===== src/rtl/bcd_stopwatch_ctrl.sv =====
// Stopwatch sequencer: prescaled tick, start/stop/clear/lap FSM and a saturating
// cascaded BCD counter whose value (or a held lap snapshot) drives the display.
module bcd_stopwatch_ctrl #(
  parameter int unsigned DIGITS   = 4,
  parameter int unsigned PRESCALE = 10
) (
  input  logic                clk,
  input  logic                rst_asyn,
  input  logic                start_stop,
  input  logic                clear,
  input  logic                lap,
  output logic [4*DIGITS-1:0] Q_out,
  output logic                running,
  output logic                overflow
);

  localparam int unsigned W  = 4 * DIGITS;
  localparam int unsigned PW = (PRESCALE > 1) ? $clog2(PRESCALE) : 1;
  localparam logic [PW-1:0] PscLast = PW'(PRESCALE - 1);

  typedef enum logic [1:0] {StIdle, StRun, StPause, StOvf} state_t;

  state_t          state;
  logic [W-1:0]    count;
  logic [W-1:0]    lap_reg;
  logic            lap_hold;
  logic [PW-1:0]   psc;
  logic            ss_d;
  logic            clr_d;
  logic            lap_d;

  logic            ss_evt;
  logic            clr_evt;
  logic            lap_evt;
  logic            tick;
  logic [W-1:0]    count_inc;
  logic            all_nines;

  assign ss_evt  = start_stop & ~ss_d;
  assign clr_evt = clear & ~clr_d;
  assign lap_evt = lap & ~lap_d;
  assign tick    = (state == StRun) && (psc == PscLast);

  // Ripple increment; the carry surviving past the top digit means the count was all 9s.
  always_comb begin
    count_inc = count;
    all_nines = 1'b1;
    for (int i = 0; i < DIGITS; i++) begin
      if (all_nines) begin
        if (count[4*i +: 4] == 4'd9) begin
          count_inc[4*i +: 4] = 4'd0;
        end else begin
          count_inc[4*i +: 4] = count[4*i +: 4] + 4'd1;
          all_nines           = 1'b0;
        end
      end
    end
  end

  always_ff @(posedge clk or posedge rst_asyn) begin
    if (rst_asyn) begin
      state    <= StIdle;
      count    <= '0;
      lap_reg  <= '0;
      lap_hold <= 1'b0;
      psc      <= '0;
      ss_d     <= 1'b0;
      clr_d    <= 1'b0;
      lap_d    <= 1'b0;
    end else begin
      ss_d  <= start_stop;
      clr_d <= clear;
      lap_d <= lap;
      if (clr_evt) begin
        state    <= StIdle;
        count    <= '0;
        psc      <= '0;
        lap_hold <= 1'b0;
      end else begin
        if (state == StRun) begin
          psc <= tick ? '0 : psc + PW'(1);
        end
        // Snapshot uses the pre-increment count when a tick coincides.
        if (lap_evt && (state == StRun || state == StPause)) begin
          if (!lap_hold) begin
            lap_reg  <= count;
            lap_hold <= 1'b1;
          end else begin
            lap_hold <= 1'b0;
          end
        end
        unique case (state)
          StIdle: begin
            if (ss_evt) state <= StRun;
          end
          StRun: begin
            if (tick && !all_nines) count <= count_inc;
            if (tick && all_nines) begin
              state <= StOvf;
            end else if (ss_evt) begin
              state <= StPause;
            end
          end
          StPause: begin
            if (ss_evt) state <= StRun;
          end
          StOvf: begin
          end
          default: state <= StIdle;
        endcase
      end
    end
  end

  assign Q_out    = lap_hold ? lap_reg : count;
  assign running  = (state == StRun);
  assign overflow = (state == StOvf);

endmodule


===== config.mk =====
export PLATFORM = asap7
export DESIGN_NAME = bcd_stopwatch_ctrl
export DESIGN_NICKNAME = d
export VERILOG_FILES = /design/src/rtl/bcd_stopwatch_ctrl.sv
export SDC_FILE = /design/constraint.sdc
export NUM_CORES = 1
export LEC_CHECK = 0
export BUFFER_PORTS_ARGS = -buffer_cell BUFx2_ASAP7_75t_R
export CAP_MARGIN = 30
export CORE_UTILIZATION = 35
export CORNER = BC
export DETAILED_ROUTE_END_ITERATION = 8
export GPL_ROUTABILITY_DRIVEN = 0
export PLACE_DENSITY_LB_ADDON = 0.05
export SYNTH_ARGS = -nofsm -noshare
export SYNTH_HDL_FRONTEND = slang
export SYNTH_SLANG_ARGS = --single-unit
export TNS_END_PERCENT = 10

===== constraint.sdc =====
# times in ps, capacitances in fF
create_clock -name clk -period 340 [get_ports clk]
set_clock_uncertainty 15 [all_clocks]
set_input_delay 34 -clock clk [delete_from_list [all_inputs] [get_ports clk]]
set_output_delay 34 -clock clk [all_outputs]
set_load 1 [all_outputs]

===== asap7_excerpts/config.mk =====
# From asap7/config.mk (excerpt)
# The design's config.mk overrides what is set with ?=.
export DONT_USE_CELLS          = *x1p*_ASAP7* *xp*_ASAP7*
export DONT_USE_CELLS          += SDF* ICG*
export PLACE_DENSITY ?= 0.60
export MIN_ROUTING_LAYER       ?= M2
export MIN_CLK_ROUTING_LAYER   ?= M4
export MAX_ROUTING_LAYER       ?= M7

===== asap7_excerpts/tech.lef =====
# From asap7/lef/asap7_tech_1x_201209.lef (excerpt)
LAYER M1
  TYPE ROUTING ;
  DIRECTION VERTICAL ;
  PITCH 0.036 ;
  WIDTH 0.018 ;
END M1
LAYER M2
  TYPE ROUTING ;
  DIRECTION HORIZONTAL ;
  WIDTH 0.018 ;
  PITCH 0.045 0.036 ;
END M2
LAYER M3
  TYPE ROUTING ;
  DIRECTION VERTICAL ;
  PITCH 0.036 ;
  WIDTH 0.018 ;
END M3
LAYER M4
  TYPE ROUTING ;
  DIRECTION HORIZONTAL ;
  PITCH 0.048 ;
  WIDTH 0.024 ;
END M4
LAYER M5
  TYPE ROUTING ;
  DIRECTION VERTICAL ;
  PITCH 0.048 ;
  WIDTH 0.024 ;
END M5
LAYER M6
  TYPE ROUTING ;
  DIRECTION HORIZONTAL ;
  PITCH 0.064 ;
  WIDTH 0.032 ;
END M6
LAYER M7
  TYPE ROUTING ;
  DIRECTION VERTICAL ;
  PITCH 0.064 ;
  WIDTH 0.032 ;
  TYPE ROUTING ;
  DIRECTION VERTICAL ;
END M7
# From asap7/lef/asap7sc7p5t_28_R_1x_220121a.lef (excerpt)
SITE asap7sc7p5t
  CLASS CORE ;
  SIZE 0.054 BY 0.270 ;
END asap7sc7p5t

===== asap7_excerpts/setRC.tcl =====
# From asap7/setRC.tcl (excerpt)
# kohm/um and fF/um, for estimates until the routed wires are extracted.
set_layer_rc -layer M2 -resistance 4.62311E-02 -capacitance 1.84542E-01
set_layer_rc -layer M3 -resistance 3.63251E-02 -capacitance 1.53955E-01
set_layer_rc -layer M4 -resistance 2.03083E-02 -capacitance 1.89434E-01
set_layer_rc -layer M5 -resistance 1.93005E-02 -capacitance 1.71593E-01
set_layer_rc -layer M6 -resistance 1.18619E-02 -capacitance 1.76146E-01
set_layer_rc -layer M7 -resistance 1.25311E-02 -capacitance 1.47030E-01
set_wire_rc -signal -resistance 3.23151E-02 -capacitance 1.73323E-01
set_wire_rc -clock -resistance 5.13971E-02 -capacitance 1.44549E-01

===== asap7_excerpts/cells.lib =====
/* Parts of the Liberty data used for synthesis and timing (excerpt, values as in the source).
   Cells: for some kinds of gate, the type with the most instances after synthesis of the first run.
   It also covers part of the worst setup path after layout of the first run. Some of that path's
   arcs have their delay table, in full. Units and nominal conditions, the same in each file, are
   given once. Everything else is left out. */
/* asap7/lib/NLDM/asap7sc7p5t_AO_RVT_FF_nldm_211120.lib.gz */
library (asap7sc7p5t_AO_RVT_FF_nldm_211120) {
  delay_model : table_lookup;
  capacitive_load_unit (1,ff);
  leakage_power_unit : "1pW";
  time_unit : "1ps";
  voltage_unit : "1V";
  nom_temperature : 0;
  nom_voltage : 0.77;
  operating_conditions (PVT_0P77V_0C) {
    process : 1;
    temperature : 0;
    voltage : 0.77;
  }
  cell (AO21x1_ASAP7_75t_R) {
    area : 0.08748;
    leakage_power () {
      value : 82.0151;
    }
    pin (Y) {
      direction : output;
      function : "(A1 * A2) + (B)";
      max_capacitance : 46.08;
    }
    pin (A1) {
      direction : input;
      capacitance : 0.620008;
      rise_capacitance : 0.620008;
      fall_capacitance : 0.611597;
    }
    pin (A2) {
      direction : input;
      capacitance : 0.634173;
      rise_capacitance : 0.634173;
      fall_capacitance : 0.634001;
    }
    pin (B) {
      direction : input;
      capacitance : 0.634463;
      rise_capacitance : 0.626818;
      fall_capacitance : 0.634463;
    }
  }
}
/* asap7/lib/NLDM/asap7sc7p5t_INVBUF_RVT_FF_nldm_220122.lib.gz */
library (asap7sc7p5t_INVBUF_RVT_FF_nldm_211120) {
  cell (INVx1_ASAP7_75t_R) {
    area : 0.04374;
    leakage_power () {
      value : 32.6162;
    }
    pin (Y) {
      direction : output;
      function : "!A";
      max_capacitance : 46.08;
    }
    pin (A) {
      direction : input;
      capacitance : 0.683716;
      rise_capacitance : 0.683678;
      fall_capacitance : 0.683716;
    }
  }
}
/* asap7/lib/NLDM/asap7sc7p5t_OA_RVT_FF_nldm_211120.lib.gz */
library (asap7sc7p5t_OA_RVT_FF_nldm_211120) {
  cell (OA21x2_ASAP7_75t_R) {
    area : 0.10206;
    leakage_power () {
      value : 118.393;
    }
    pin (Y) {
      direction : output;
      function : "(A1 * B) + (A2 * B)";
      max_capacitance : 92.16;
    }
    pin (A1) {
      direction : input;
      capacitance : 0.618357;
      rise_capacitance : 0.61012;
      fall_capacitance : 0.618357;
    }
    pin (A2) {
      direction : input;
      capacitance : 0.64849;
      rise_capacitance : 0.64849;
      fall_capacitance : 0.648421;
    }
    pin (B) {
      direction : input;
      capacitance : 0.636321;
      rise_capacitance : 0.636321;
      fall_capacitance : 0.629252;
    }
  }
}
/* asap7/lib/NLDM/asap7sc7p5t_SIMPLE_RVT_FF_nldm_211120.lib.gz */
library (asap7sc7p5t_SIMPLE_RVT_FF_nldm_250407) {
  lu_table_template (delay_template_7x7) {
    variable_1 : input_net_transition;
    variable_2 : total_output_net_capacitance;
  }
  cell (NOR2x1_ASAP7_75t_R) {
    area : 0.08748;
    cell_leakage_power : 45.8729;
    leakage_power () {
      value : 45.8729;
    }
    pin (Y) {
      direction : output;
      function : "(!A * !B)";
      max_capacitance : 46.08;
    }
    pin (A) {
      direction : input;
      capacitance : 1.08944;
      rise_capacitance : 1.05275;
      fall_capacitance : 1.08944;
    }
    pin (B) {
      direction : input;
      capacitance : 1.10419;
      rise_capacitance : 1.10419;
      fall_capacitance : 1.10223;
    }
  }
  cell (XOR2x2_ASAP7_75t_R) {
    area : 0.16038;
    pin (Y) {
      direction : output;
      function : "(A * !B) + (!A * B)";
      max_capacitance : 92.16;
      timing () {
        related_pin : "B";
        timing_sense : non_unate;
        timing_type : combinational;
        cell_rise (delay_template_7x7) {
          index_1 ("5, 10, 20, 40, 80, 160, 320");
          index_2 ("1.44, 2.88, 5.76, 11.52, 23.04, 46.08, 92.16");
          values ( \
            "23.7563, 26.3745, 30.8549, 38.8895, 54.2573, 84.6917, 145.422", \
            "25.3921, 28.0178, 32.4869, 40.5247, 55.8974, 86.3347, 147.082", \
            "28.3523, 30.9757, 35.4471, 43.4804, 58.8523, 89.293, 150.045", \
            "32.7811, 35.3928, 39.8584, 47.8967, 63.2699, 93.7107, 154.458", \
            "39.2371, 41.8523, 46.3264, 54.3679, 69.7531, 100.177, 160.907", \
            "48.7828, 51.403, 55.8866, 63.9474, 79.327, 109.777, 170.522", \
            "63.5591, 66.2051, 70.6985, 78.7952, 94.2042, 124.651, 185.44" \
          );
        }
      }
    }
    pin (A) {
      direction : input;
      capacitance : 0.995826;
      rise_capacitance : 0.918719;
      fall_capacitance : 0.995826;
    }
    pin (B) {
      direction : input;
      capacitance : 1.08174;
      rise_capacitance : 1.08174;
      fall_capacitance : 1.0752;
    }
  }
}
/* asap7/lib/NLDM/asap7sc7p5t_SEQ_RVT_FF_nldm_220123.lib */
library (asap7sc7p5t_SEQ_RVT_FF_nldm_220123) {
  lu_table_template (delay_template_7x7) {
    variable_1 : input_net_transition;
    variable_2 : total_output_net_capacitance;
  }
  cell (DFFASRHQNx1_ASAP7_75t_R) {
    area : 0.37908;
    leakage_power () {
      value : 190.671;
    }
    pin (QN) {
      direction : output;
      function : "IQN";
      max_capacitance : 46.08;
      timing () {
        related_pin : "CLK";
        timing_sense : non_unate;
        timing_type : rising_edge;
        cell_rise (delay_template_7x7) {
          index_1 ("5, 10, 20, 40, 80, 160, 320");
          index_2 ("0.72, 1.44, 2.88, 5.76, 11.52, 23.04, 46.08");
          values ( \
            "36.9439, 40.4758, 46.3054, 55.9834, 72.4464, 103.23, 163.707", \
            "38.459, 42.001, 47.8334, 57.5094, 74.0094, 104.727, 165.441", \
            "41.1668, 44.7092, 50.5411, 60.2201, 76.7139, 107.432, 168.159", \
            "45.1073, 48.6359, 54.4694, 64.1477, 80.6348, 111.372, 172.001", \
            "50.24, 53.786, 59.6159, 69.2883, 85.7843, 116.456, 177.253", \
            "56.9003, 60.432, 66.263, 75.9417, 92.3965, 123.158, 183.723", \
            "64.9872, 68.507, 74.3301, 83.9773, 100.474, 131.281, 191.669" \
          );
        }
      }
    }
    pin (CLK) {
      direction : input;
      capacitance : 0.503152;
      rise_capacitance : 0.503152;
      fall_capacitance : 0.502958;
    }
    pin (D) {
      direction : input;
      capacitance : 0.623429;
      rise_capacitance : 0.623429;
      fall_capacitance : 0.620511;
    }
    pin (RESETN) {
      direction : input;
      capacitance : 0.802909;
      rise_capacitance : 0.802909;
      fall_capacitance : 0.800303;
    }
    pin (SETN) {
      direction : input;
      capacitance : 1.16446;
      rise_capacitance : 1.16211;
      fall_capacitance : 1.16446;
    }
    ff (IQN,IQNN) {
      clear : "!SETN";
      clocked_on : "CLK";
      next_state : "!D";
      preset : "!RESETN";
    }
  }
}

### The excerpt's cells in the synthesized netlist of the first run

Cells by type
* DFFASRHQNx1: count 42, total area 15.921 µm²
* INVx1: count 37, total area 1.618 µm²
* AO21x1: count 31, total area 2.712 µm²
* OA21x2: count 24, total area 2.449 µm²
* NOR2x1: count 23, total area 2.012 µm²
* XOR2x2: count 1, total area 0.160 µm²
* other types (21): count 127, total area 12.320 µm²
* all cells: count 285, total area 37.194 µm²

### Slew, load and delay along the final worst setup path of the first run

Extracted parasitics: loads include the wires, and delays are computed at the effective capacitance, not at the whole load.

* kind: register to register
* launch clock arrival: 39.4 ps

Arcs
* DFFASRHQNx1: timing arc CLK -> QN, transitions rise -> rise, wire delay to the input 0.0 ps, input slew 27.3 ps, fanout 7, load capacitance 7.12 fF, cell delay 65.2 ps, output arrival 104.5 ps
* XOR2x2: timing arc B -> Y, transitions rise -> rise, wire delay to the input 0.3 ps, input slew 53.0 ps, fanout 1, load capacitance 0.70 fF, cell delay 33.5 ps, output arrival 138.4 ps
* AND3x1: timing arc C -> Y, transitions rise -> rise, wire delay to the input 0.1 ps, input slew 7.5 ps, fanout 2, load capacitance 1.72 fF, cell delay 20.9 ps, output arrival 159.3 ps
* AND2x2: timing arc B -> Y, transitions rise -> rise, wire delay to the input 0.1 ps, input slew 15.1 ps, fanout 32, load capacitance 31.44 fF, cell delay 51.6 ps, output arrival 211.1 ps
* NOR2x1: timing arc B -> Y, transitions rise -> fall, wire delay to the input 15.4 ps, input slew 115.1 ps, fanout 1, load capacitance 0.77 fF, cell delay 16.3 ps, output arrival 242.8 ps
* AO21x1: timing arc B -> Y, transitions fall -> fall, wire delay to the input 0.1 ps, input slew 21.3 ps, fanout 1, load capacitance 0.66 fF, cell delay 18.2 ps, output arrival 261.0 ps

* data arrival time: 261.1 ps
* required time: 363.3 ps
* path slack: 102.2 ps

==> run_results.csv, run 1 <==
group,metric,value,unit
cells_and_area,fin_cells,426,
place,port_buffers,22,
floorplan,die_x,12.3,um
cts,cts_made_buffers,5,
timing,tns,0,ps
detailed_routing,dr.pass1.iters,4,
cts,clk_latency,41,ps
grt,grt_use_total,5.94,%
floorplan,die_y,12.3,um
cts,cts.path.max_buffers,2,
detailed_routing,m2Wirelength,309,um
worst_setup_path,ff2ff_setup_slack,102,ps
detailed_routing,wl_m4,47,um
job,cap_viol_max_count,0,
yosys,netlist_area,37.2,um^2
cells_and_area,fillers,552,
yosys,ys_warn_count,1,
detailed_routing,wirelength,700,um
grt,grt_pass1_vias,2450,
floorplan,die_area,151,um^2
detailed_routing,first_iter_violations,42,
worst_setup_path,rr_startpoint,"state[0]$_DFFE_PP0P_",
detailed_routing,routedWlPerCell,1.64,um
power,leakagePower,20.7,nW
timing,relSlewSlack,64.0,%
outcome,status,"completed",
power,vdd_drop_max,5.01,mV
place,dp_cells,408,
timing,worstMarginPinSlew,115,ps
cts,clk_pin_slew,30,ps
detailed_routing,via_per_inst,6.36,
cells_and_area,diodes,0,
floorplan,initial_utilization,36.3,%
detailed_routing,wl_m3,327,um
place,hpwlAfterDp,509,um
floorplan,pin_count,23,
yosys,synthDistinctLibCells,27,
cts,cts_num_sinks,42,
cells_and_area,drive_above_1_share,27.8,%
detailed_routing,num_vias,2710,
detailed_routing,drcViolationCount,0,
worst_setup_path,crit_arrival,261,ps
cells_and_area,num-nets-final,356,
grt,grt_max_degree,34,
floorplan,num_rows,37,
timing,setup_viol,0,
cts,cts_resized,0,
timing,finalCriticalPeriod,238,ps
worst_setup_path,required,363,ps
worst_setup_path,cpLargestDelayFamily,"simple AND/OR/NAND/NOR gates",
timing,period_share,69.9,%
cts,cts_setup_buffers,0,
detailed_routing,detail-route-antenna-nets,0,
yosys,syn_inst,285,
hold_path,hold_class,"in -> async",
timing,fmax,4210,MHz
yosys,ys_seq_elements,42,
worst_setup_path,reg2reg_to,"lap_reg[10]$_DFFE_PP0P_",
worst_setup_path,worst_setup_path_end_kind,"register",
cells_and_area,area_delta_synth_final,16.2,%
cts,tritoncts,"done",
worst_setup_path,crit_type,"reg -> reg",
worst_setup_path,crit_fanout,32,
yosys,synth_seq_area_share,42.8,%
timing,rsz0062_at_grt,"no",
worst_setup_path,slowest_stage,"DFFASRHQNx1",
cts,hold_buffers,10,
grt,grt-ovfl-total,0,
worst_setup_path,reg2reg_depth,5,
worst_setup_path,startpoint_type,"register",
power,power.density,13000,nW/um^2
worst_setup_path,critical-path-max-stage-delay,65,ps
cts,h-tree-depth,2,
yosys,avgSynthCellArea,0.131,um^2
grt,grt_pass1_wl,1170,um
timing,hold_viol,0,
cts,root_buffer,"BUFx2",
floorplan,core_area,102,um^2
timing,slew_violations,0,
worst_setup_path,path_buf_inv,0,
worst_setup_path,crit_chain,"XOR2x2, AND3x1, AND2x2, NOR2x1, AO21x1",
[logic make-up (layout without fill, tap and decap cells)]
group,Yosys count,count (layout),synth area share [%]
DFF,42,42,42.8
xor gates and xnor gates,3,3,1.29
other,1,42,0.118
and+or+nand+nor,114,114,27.9
AOI/OAI and AO/OA,69,69,19.3
buffers and inverters,56,82,8.51
[per-layer routing]
metal	global-route usage [%]	vias to the layer above	share of wire (%)
M7	0	-	0
M6	0	0	0
M5	1.62	0	2.3
M4	1.70	15	6.7
M3	11.4	145	47
M2	14.3	1493	44
M1	-	1057	-
[how the worst max path moves through the flow]
| stage | startpoint | end | depth (start not counted) |
|---|---|---|---|
| after floorplan | psc[1]$_DFFE_PP0P_ | count[10]$_DFFE_PP0P_ | 6 |
| after global placement | state[0]$_DFFE_PP0P_ | lap_reg[13]$_DFFE_PP0P_ | 5 |
| after detailed placement | state[0]$_DFFE_PP0P_ | lap_reg[12]$_DFFE_PP0P_ | 5 |
| after CTS | state[0]$_DFFE_PP0P_ | lap_reg[10]$_DFFE_PP0P_ | 4 |
| after global routing | lap_hold$_DFFE_PP0P_ | Q_out[6] | 4 |
| final | state[0]$_DFFE_PP0P_ | lap_reg[10]$_DFFE_PP0P_ | 5 |
[synth_stat cells]
cell,number,area share (%)
XOR2x2,1,0.43
BUFx6f,2,0.78
AO32x1,5,1.6
OA21x2,24,6.6
XNOR2x2,2,0.86
OR3x1,8,1.9
OR5x1,2,0.63
DFFASRHQNx1,42,43
OR4x1,12,3.3
AOI21x1,2,0.63
TIEHIx1,1,0.12
OA31x2,1,0.59
AO21x1,31,7.3
AND2x2,16,3.8
BUFx3,3,0.71
AND4x1,12,3.3
OR2x2,2,0.47
AND3x1,19,4.5
OA211x2,3,0.94
BUFx2,12,2.4
INVx1,37,4.4
INVx2,2,0.31
AO222x2,1,0.47
OR3x2,1,0.27
NAND2x1,19,4.5
AO31x2,2,1.3
NOR2x1,23,5.4
[cells in the final DEF (no fill, tap or decap)]
cell	instances
XNOR2x2	2
XOR2x2	1
INVx3	1
OR4x1	12
OR5x1	2
OA21x2	24
AO31x2	2
AND3x1	19
BUFx2	37
OA211x2	3
OR2x2	2
NOR2x1	23
AOI21x1	2
AO32x1	5
OR3x1	8
DFFASRHQNx1	42
AO21x1	31
BUFx12	2
TIEHIx1	42
INVx2	2
OR3x2	1
OA31x2	1
AND2x2	16
AND4x1	12
BUFx3	3
NAND2x1	19
AO222x2	1
INVx1	37
[final cells by class]
cell class	count	area, um^2	area share, %
Clock buffer	7	0.831	1.92
Clock inverter	1	0.0729	0.169
Inverter	39	1.74	4.01
Multi-Input combinational cell	186	18.1	41.8
Sequential cell	42	15.9	36.8
Tap cell	74	2.16	4.99
Tie cell	42	1.84	4.25
Timing Repair Buffer	35	2.60	6.01
[through the flow]
step	total power [mW]	setup WS (ps)	hold WS (ps)	util, %	instance area [um^2]
after CTS	0.568	106	10.5	42.2	43.2
after detailed placement	0.441	108	21.4	40.6	41.6
after global placement	0.439	111	21.5	40.6	41.6
final	0.561	102	11.0	42.2	43.2
after floorplan	0.402	133	9.03	-	39.0
after global routing	0.586	94.2	9.50	42.2	43.2
[worst register-to-register path: stages, from the launching register on]
cell and delay (ps):
DFFASRHQNx1 65, XOR2x2 34, AND3x1 21, AND2x2 52, NOR2x1 32, AO21x1 18
[where the power goes]
group	switching [mW]	internal, mW
Sequential	0.0340	0.193
Combinational	0.0970	0.112
Clock	0.0634	0.0615
(Power assumes the default switching activity.)
==> run 2, diff against run 1 <==
- clock period: 340 -> 220 ps (I/O delays scaled with it)
==> run 2 against run 1 <==
  * Count of clock-buffer cells in the layout up 1
  * First-iteration DRC count up 62%
  * Global-route usage up 0.33 points
  * Non-clock buffer count up 26
  * Clock power up 46%
  * Die area unchanged
  * Worst setup slack worse by 97 ps
  * Highest routed layer unchanged
==> run_results.csv, run 2 (synthesized netlist as in run 1, its figures left out) <==
group,metric,value,unit
outcome,status,"completed",
cts,cts_num_sinks,42,
floorplan,die_x,12.3,um
cells_and_area,diodes,0,
worst_setup_path,crit_type,"reg -> out",
cts,cts_made_buffers,5,
detailed_routing,drcViolationCount,0,
detailed_routing,num_vias,2793,
timing,hold_viol,0,
grt,grt_max_degree,32,
timing,slew_violations,0,
detailed_routing,wl_m4,38,um
detailed_routing,routedWlPerCell,1.64,um
grt,grt_pass1_wl,1220,um
detailed_routing,wl_m3,344,um
timing,setup_ws,5.23,ps
cells_and_area,postLayoutCoreUtil,44.5,%
power,vdd_drop_max,6.82,mV
worst_setup_path,crit_chain,"BUFx10, NAND2x1, OA21x2, BUFx2",
floorplan,num_rows,37,
place,place_ws,12.5,ps
worst_setup_path,crit_fanout,31,
power,finalPower,0.876,mW
floorplan,die_area,151,um^2
cells_and_area,layout_common_cells,"BUFx2, DFFASRHQNx1, TIEHIx1",
cts,cts.path.max_buffers,2,
grt,grt_use_total,6.27,%
detailed_routing,m2Wirelength,338,um
cells_and_area,area_delta_synth_final,22.6,%
worst_setup_path,critical-path-max-stage-delay,53,ps
cells_and_area,fillers,565,
cts,tritoncts,"done",
timing,worstMarginPinSlew,83.1,ps
timing,setup_viol,0,
timing,whs,5.05,ps
floorplan,core_area,102,um^2
timing,relSlewSlack,74.0,%
worst_setup_path,startpoint_type,"register",
place,hpwlAfterDp,555,um
cells_and_area,num-nets-final,382,
cts,h-tree-depth,2,
worst_setup_path,required,183,ps
detailed_routing,via_per_inst,6.18,
timing,rsz0062_at_grt,"yes",
floorplan,pin_count,23,
cells_and_area,drive_above_1_share,32.8,%
worst_setup_path,slowest_stage,"DFFASRHQNx1",
cts,clk_latency,41,ps
hold_path,hold_class,"in -> async",
place,port_buffers,22,
grt,grt_pass1_vias,2614,
cells_and_area,fin_cells,452,
floorplan,initial_utilization,36.3,%
cts,clk_pin_slew,30,ps
worst_setup_path,worst_setup_path_end_kind,"primary output",
detailed_routing,first_iter_violations,68,
timing,finalCriticalPeriod,215,ps
cts,root_buffer,"BUFx2",
floorplan,die_y,12.3,um
worst_setup_path,crit_arrival,178,ps
timing,fmax,4660,MHz
job,cap_viol_max_count,0,
grt,grt-ovfl-total,0,
detailed_routing,wirelength,740,um
detailed_routing,dr.pass1.iters,2,
detailed_routing,detail-route-antenna-nets,0,
power,power.density,19200,nW/um^2
timing,period_share,97.6,%
place,dp_cells,429,
power,leakagePower,23.9,nW
==> run 2: repair_timing <==
action | in CTS | in global routing
setup endpoints to repair | 0 | 13
setup buffers | 0 | 1
hold buffers | 13 | 1
resized for setup | 0 | 1
endpoints found under the hold margin | 46 | 1
==> run 2: layout make-up <==
type / instances / area (um^2) / area share [%]
Multi-Input combinational cell: 186 / 18.1 / 39.6
Sequential cell: 42 / 15.9 / 34.9
Timing Repair Buffer: 61 / 5.04 / 11.1
Tap cell: 74 / 2.16 / 4.73
Tie cell: 42 / 1.84 / 4.03
Inverter: 39 / 1.74 / 3.80
Clock buffer: 8 / 0.846 / 1.85
==> run 2: critical path, delay by kind of cell (launching register included) <==
family / cells / cell delay, ps
AOI/OAI and AO/OA: 1 / 18
buffers and inverters: 2 / 41
DFF: 1 / 53
and+or+nand+nor: 1 / 16
==> run 2: layer usage <==
layer  global-route usage [%]  up-vias  share of wire, %
M4                       1.70       16               5.1
M5                       1.65        0               2.3
M7                          0        -                 0
M6                          0        0                 0
M1                          -     1109                 -
M3                       11.5       98                46
M2                       15.9     1570                46
==> run 2: worst paths after layout <==
kind / from / endpoint / slack (ps) / depth (start not counted)
worst max register to register: state[1]$_DFFE_PP0P_ / lap_reg[10]$_DFFE_PP0P_ / 7 / 6
worst max-delay path: lap_hold$_DFFE_PP0P_ / Q_out[12] / 5 / 4
worst min register to register: lap_reg[0]$_DFFE_PP0P_ / lap_reg[0]$_DFFE_PP0P_ / 38 / 2
min in group clk: clear / clr_d$_DFF_PP0_ / 14 / 5
max in group asynchronous: rst_asyn / count[6]$_DFFE_PP0P_ / 163 / 5
worst min-delay path: rst_asyn / lap_reg[2]$_DFFE_PP0P_ / 5 / 5
==> run 2: per-stage QoR <==
step,setup TNS [ps],area [um^2]
floorplan,0,39.0
global placement,0,43.6
detailed placement,0,43.6
CTS,0,45.4
global route,-18.9,45.6
finish,0,45.6
==> run 2: power by group <==
group,switching [mW],total [mW],leakage (nW),internal (mW)
clock,0.0956,0.183,0.641,0.0878
sequential,0.0510,0.349,4.44,0.298
combinational,0.155,0.343,18.9,0.188
total,0.301,0.876,23.9,0.574
==> run 3, diff against run 2 <==
- clock period: 220 -> 238 ps (I/O delays scaled with it)
==> run 3 against run 2 <==
  * Register-to-register slack improved by 9.7 ps
  * Critical path depth unchanged
  * Global-route usage decreased by 0.27 points
  * Cell area decreased by 2.3%
  * Count of clock-buffer cells in the layout unchanged
  * Cell count decreased by 2.4%
  * Core utilization decreased by 1.0 points
  * Combinational power decreased by 10%
  * Via count decreased by 0.32%
  * Die area unchanged
  * Sequential power decreased by 7.7%
  * Critical path type unchanged
==> run_results.csv, run 3 (synthesized netlist as in run 1, its figures left out) <==
group,metric,value,unit
outcome,status,"completed",
detailed_routing,m2Wirelength,318,um
power,leakagePower,22.5,nW
timing,worstMarginPinSlew,102,ps
cts,h-tree-depth,2,
timing,hold_viol,0,
place,port_buffers,22,
worst_setup_path,startpoint_type,"register",
worst_setup_path,crit_arrival,183,ps
detailed_routing,drcViolationCount,0,
timing,whs,0.923,ps
worst_setup_path,required,199,ps
worst_setup_path,worst_setup_path_end_kind,"primary output",
hold_path,hold_class,"in -> async",
detailed_routing,highest_layer,"M5",
cells_and_area,diodes,0,
floorplan,initial_utilization,36.3,%
job,cap_viol_max_count,0,
detailed_routing,num_vias,2784,
timing,fmax,4500,MHz
cells_and_area,area_delta_synth_final,19.8,%
timing,finalCriticalPeriod,222,ps
cts,clk_pin_slew,28,ps
timing,tns,0,ps
floorplan,die_y,12.3,um
worst_setup_path,crit_fanout,33,
timing,relSlewSlack,68.0,%
cells_and_area,layout_common_cells,"DFFASRHQNx1, TIEHIx1, BUFx2",
grt,grt_pass1_vias,2426,
worst_setup_path,cpLargestDelayFamily,"buffers and inverters",
cells_and_area,num-nets-final,371,
grt,grt-ovfl-total,0,
timing,rsz0062_at_grt,"no",
place,hpwlAfterDp,521,um
detailed_routing,routedWlPerCell,1.64,um
worst_setup_path,critical-path-max-stage-delay,43,ps
cts,cts_made_buffers,5,
cts,tritoncts,"done",
grt,grt_use_total,6.00,%
cts,clk_latency,40,ps
detailed_routing,dr.pass1.iters,3,
detailed_routing,wirelength,725,um
worst_setup_path,crit_chain,"BUFx3, NAND2x1, OA21x2, BUFx2",
timing,slew_violations,0,
timing,setup_viol,0,
grt,grt_max_degree,43,
floorplan,pin_count,23,
cells_and_area,fillers,551,
detailed_routing,first_iter_violations,49,
detailed_routing,wl_m3,330,um
detailed_routing,wl_m4,52,um
floorplan,core_area,102,um^2
power,power.density,17800,nW/um^2
cts,cts.path.max_buffers,2,
worst_setup_path,slowest_stage,"DFFASRHQNx1",
cts,cts_num_sinks,42,
power,vdd_drop_max,8.20,mV
grt,grt_pass1_wl,1170,um
worst_setup_path,path_buf_inv,2,
timing,period_share,93.3,%
floorplan,die_x,12.3,um
floorplan,die_area,151,um^2
power,finalPower,0.795,mW
cts,root_buffer,"BUFx2",
cells_and_area,drive_above_1_share,30.8,%
detailed_routing,detail-route-antenna-nets,0,
worst_setup_path,crit_type,"reg -> out",
detailed_routing,via_per_inst,6.31,
floorplan,num_rows,37,
## run 3: worst paths after layout
check,start,to,slack (ps),cells after the start
max in group asynchronous,rst_asyn,count[5]$_DFFE_PP0P_,176,4
setup reg to reg,state[0]$_DFFE_PP0P_,count[10]$_DFFE_PP0P_,17,5
setup / recovery,lap_hold$_DFFE_PP0P_,Q_out[13],16,4
hold / removal,rst_asyn,lap_reg[0]$_DFFE_PP0P_,0.9,4
min in group clk,clear,clr_d$_DFF_PP0_,5,4
hold reg to reg,lap_reg[4]$_DFFE_PP0P_,lap_reg[4]$_DFFE_PP0P_,38,2
## run 3: cell type report
cell class	instances	area [um^2]	area share, %
clock buffer	8	0.846	1.90
inverter	39	1.74	3.89
multi-input combinational	186	18.1	40.5
sequential	42	15.9	35.7
tap	74	2.16	4.84
tie	42	1.84	4.12
timing repair buffer	50	3.99	8.97
## run 3: where the power goes
group | internal, mW | total [mW] | switching, mW
clock | 0.0810 | 0.166 | 0.0852
sequential | 0.276 | 0.322 | 0.0462
combinational | 0.165 | 0.307 | 0.142
## run 3: per-layer routing
metal	vias up	global-route usage, %
M7	-	0
M6	0	0
M4	22	1.73
M3	127	11.2
M2	1548	14.6
M1	1087	-
M5	0	1.92
## run 3: per-stage QoR
stage | setup WS (ps) | utilization (%) | instance area, um^2 | instances
after floorplan | 31.2 | - | 39.0 | 326
after global placement | 25.2 | 41.8 | 42.8 | 421
after detailed placement | 22.4 | 41.8 | 42.8 | 421
after CTS | 16.0 | 43.4 | 44.5 | 440
after global routing | 6.96 | 43.5 | 44.6 | 441
final | 15.9 | 43.5 | 44.6 | 441
## run 3: worst min-delay path, cell delays in order
cell and delay, ps:
BUFx2 10, BUFx2 12, INVx1 5, BUFx3 37
## run 3: timing repair
item | 4_1_cts | 5_1_grt
hold buffers | 11 | 1
endpoints found under the hold margin | 39 | 1
setup buffers | 0 | 0
resized for setup | 0 | 0
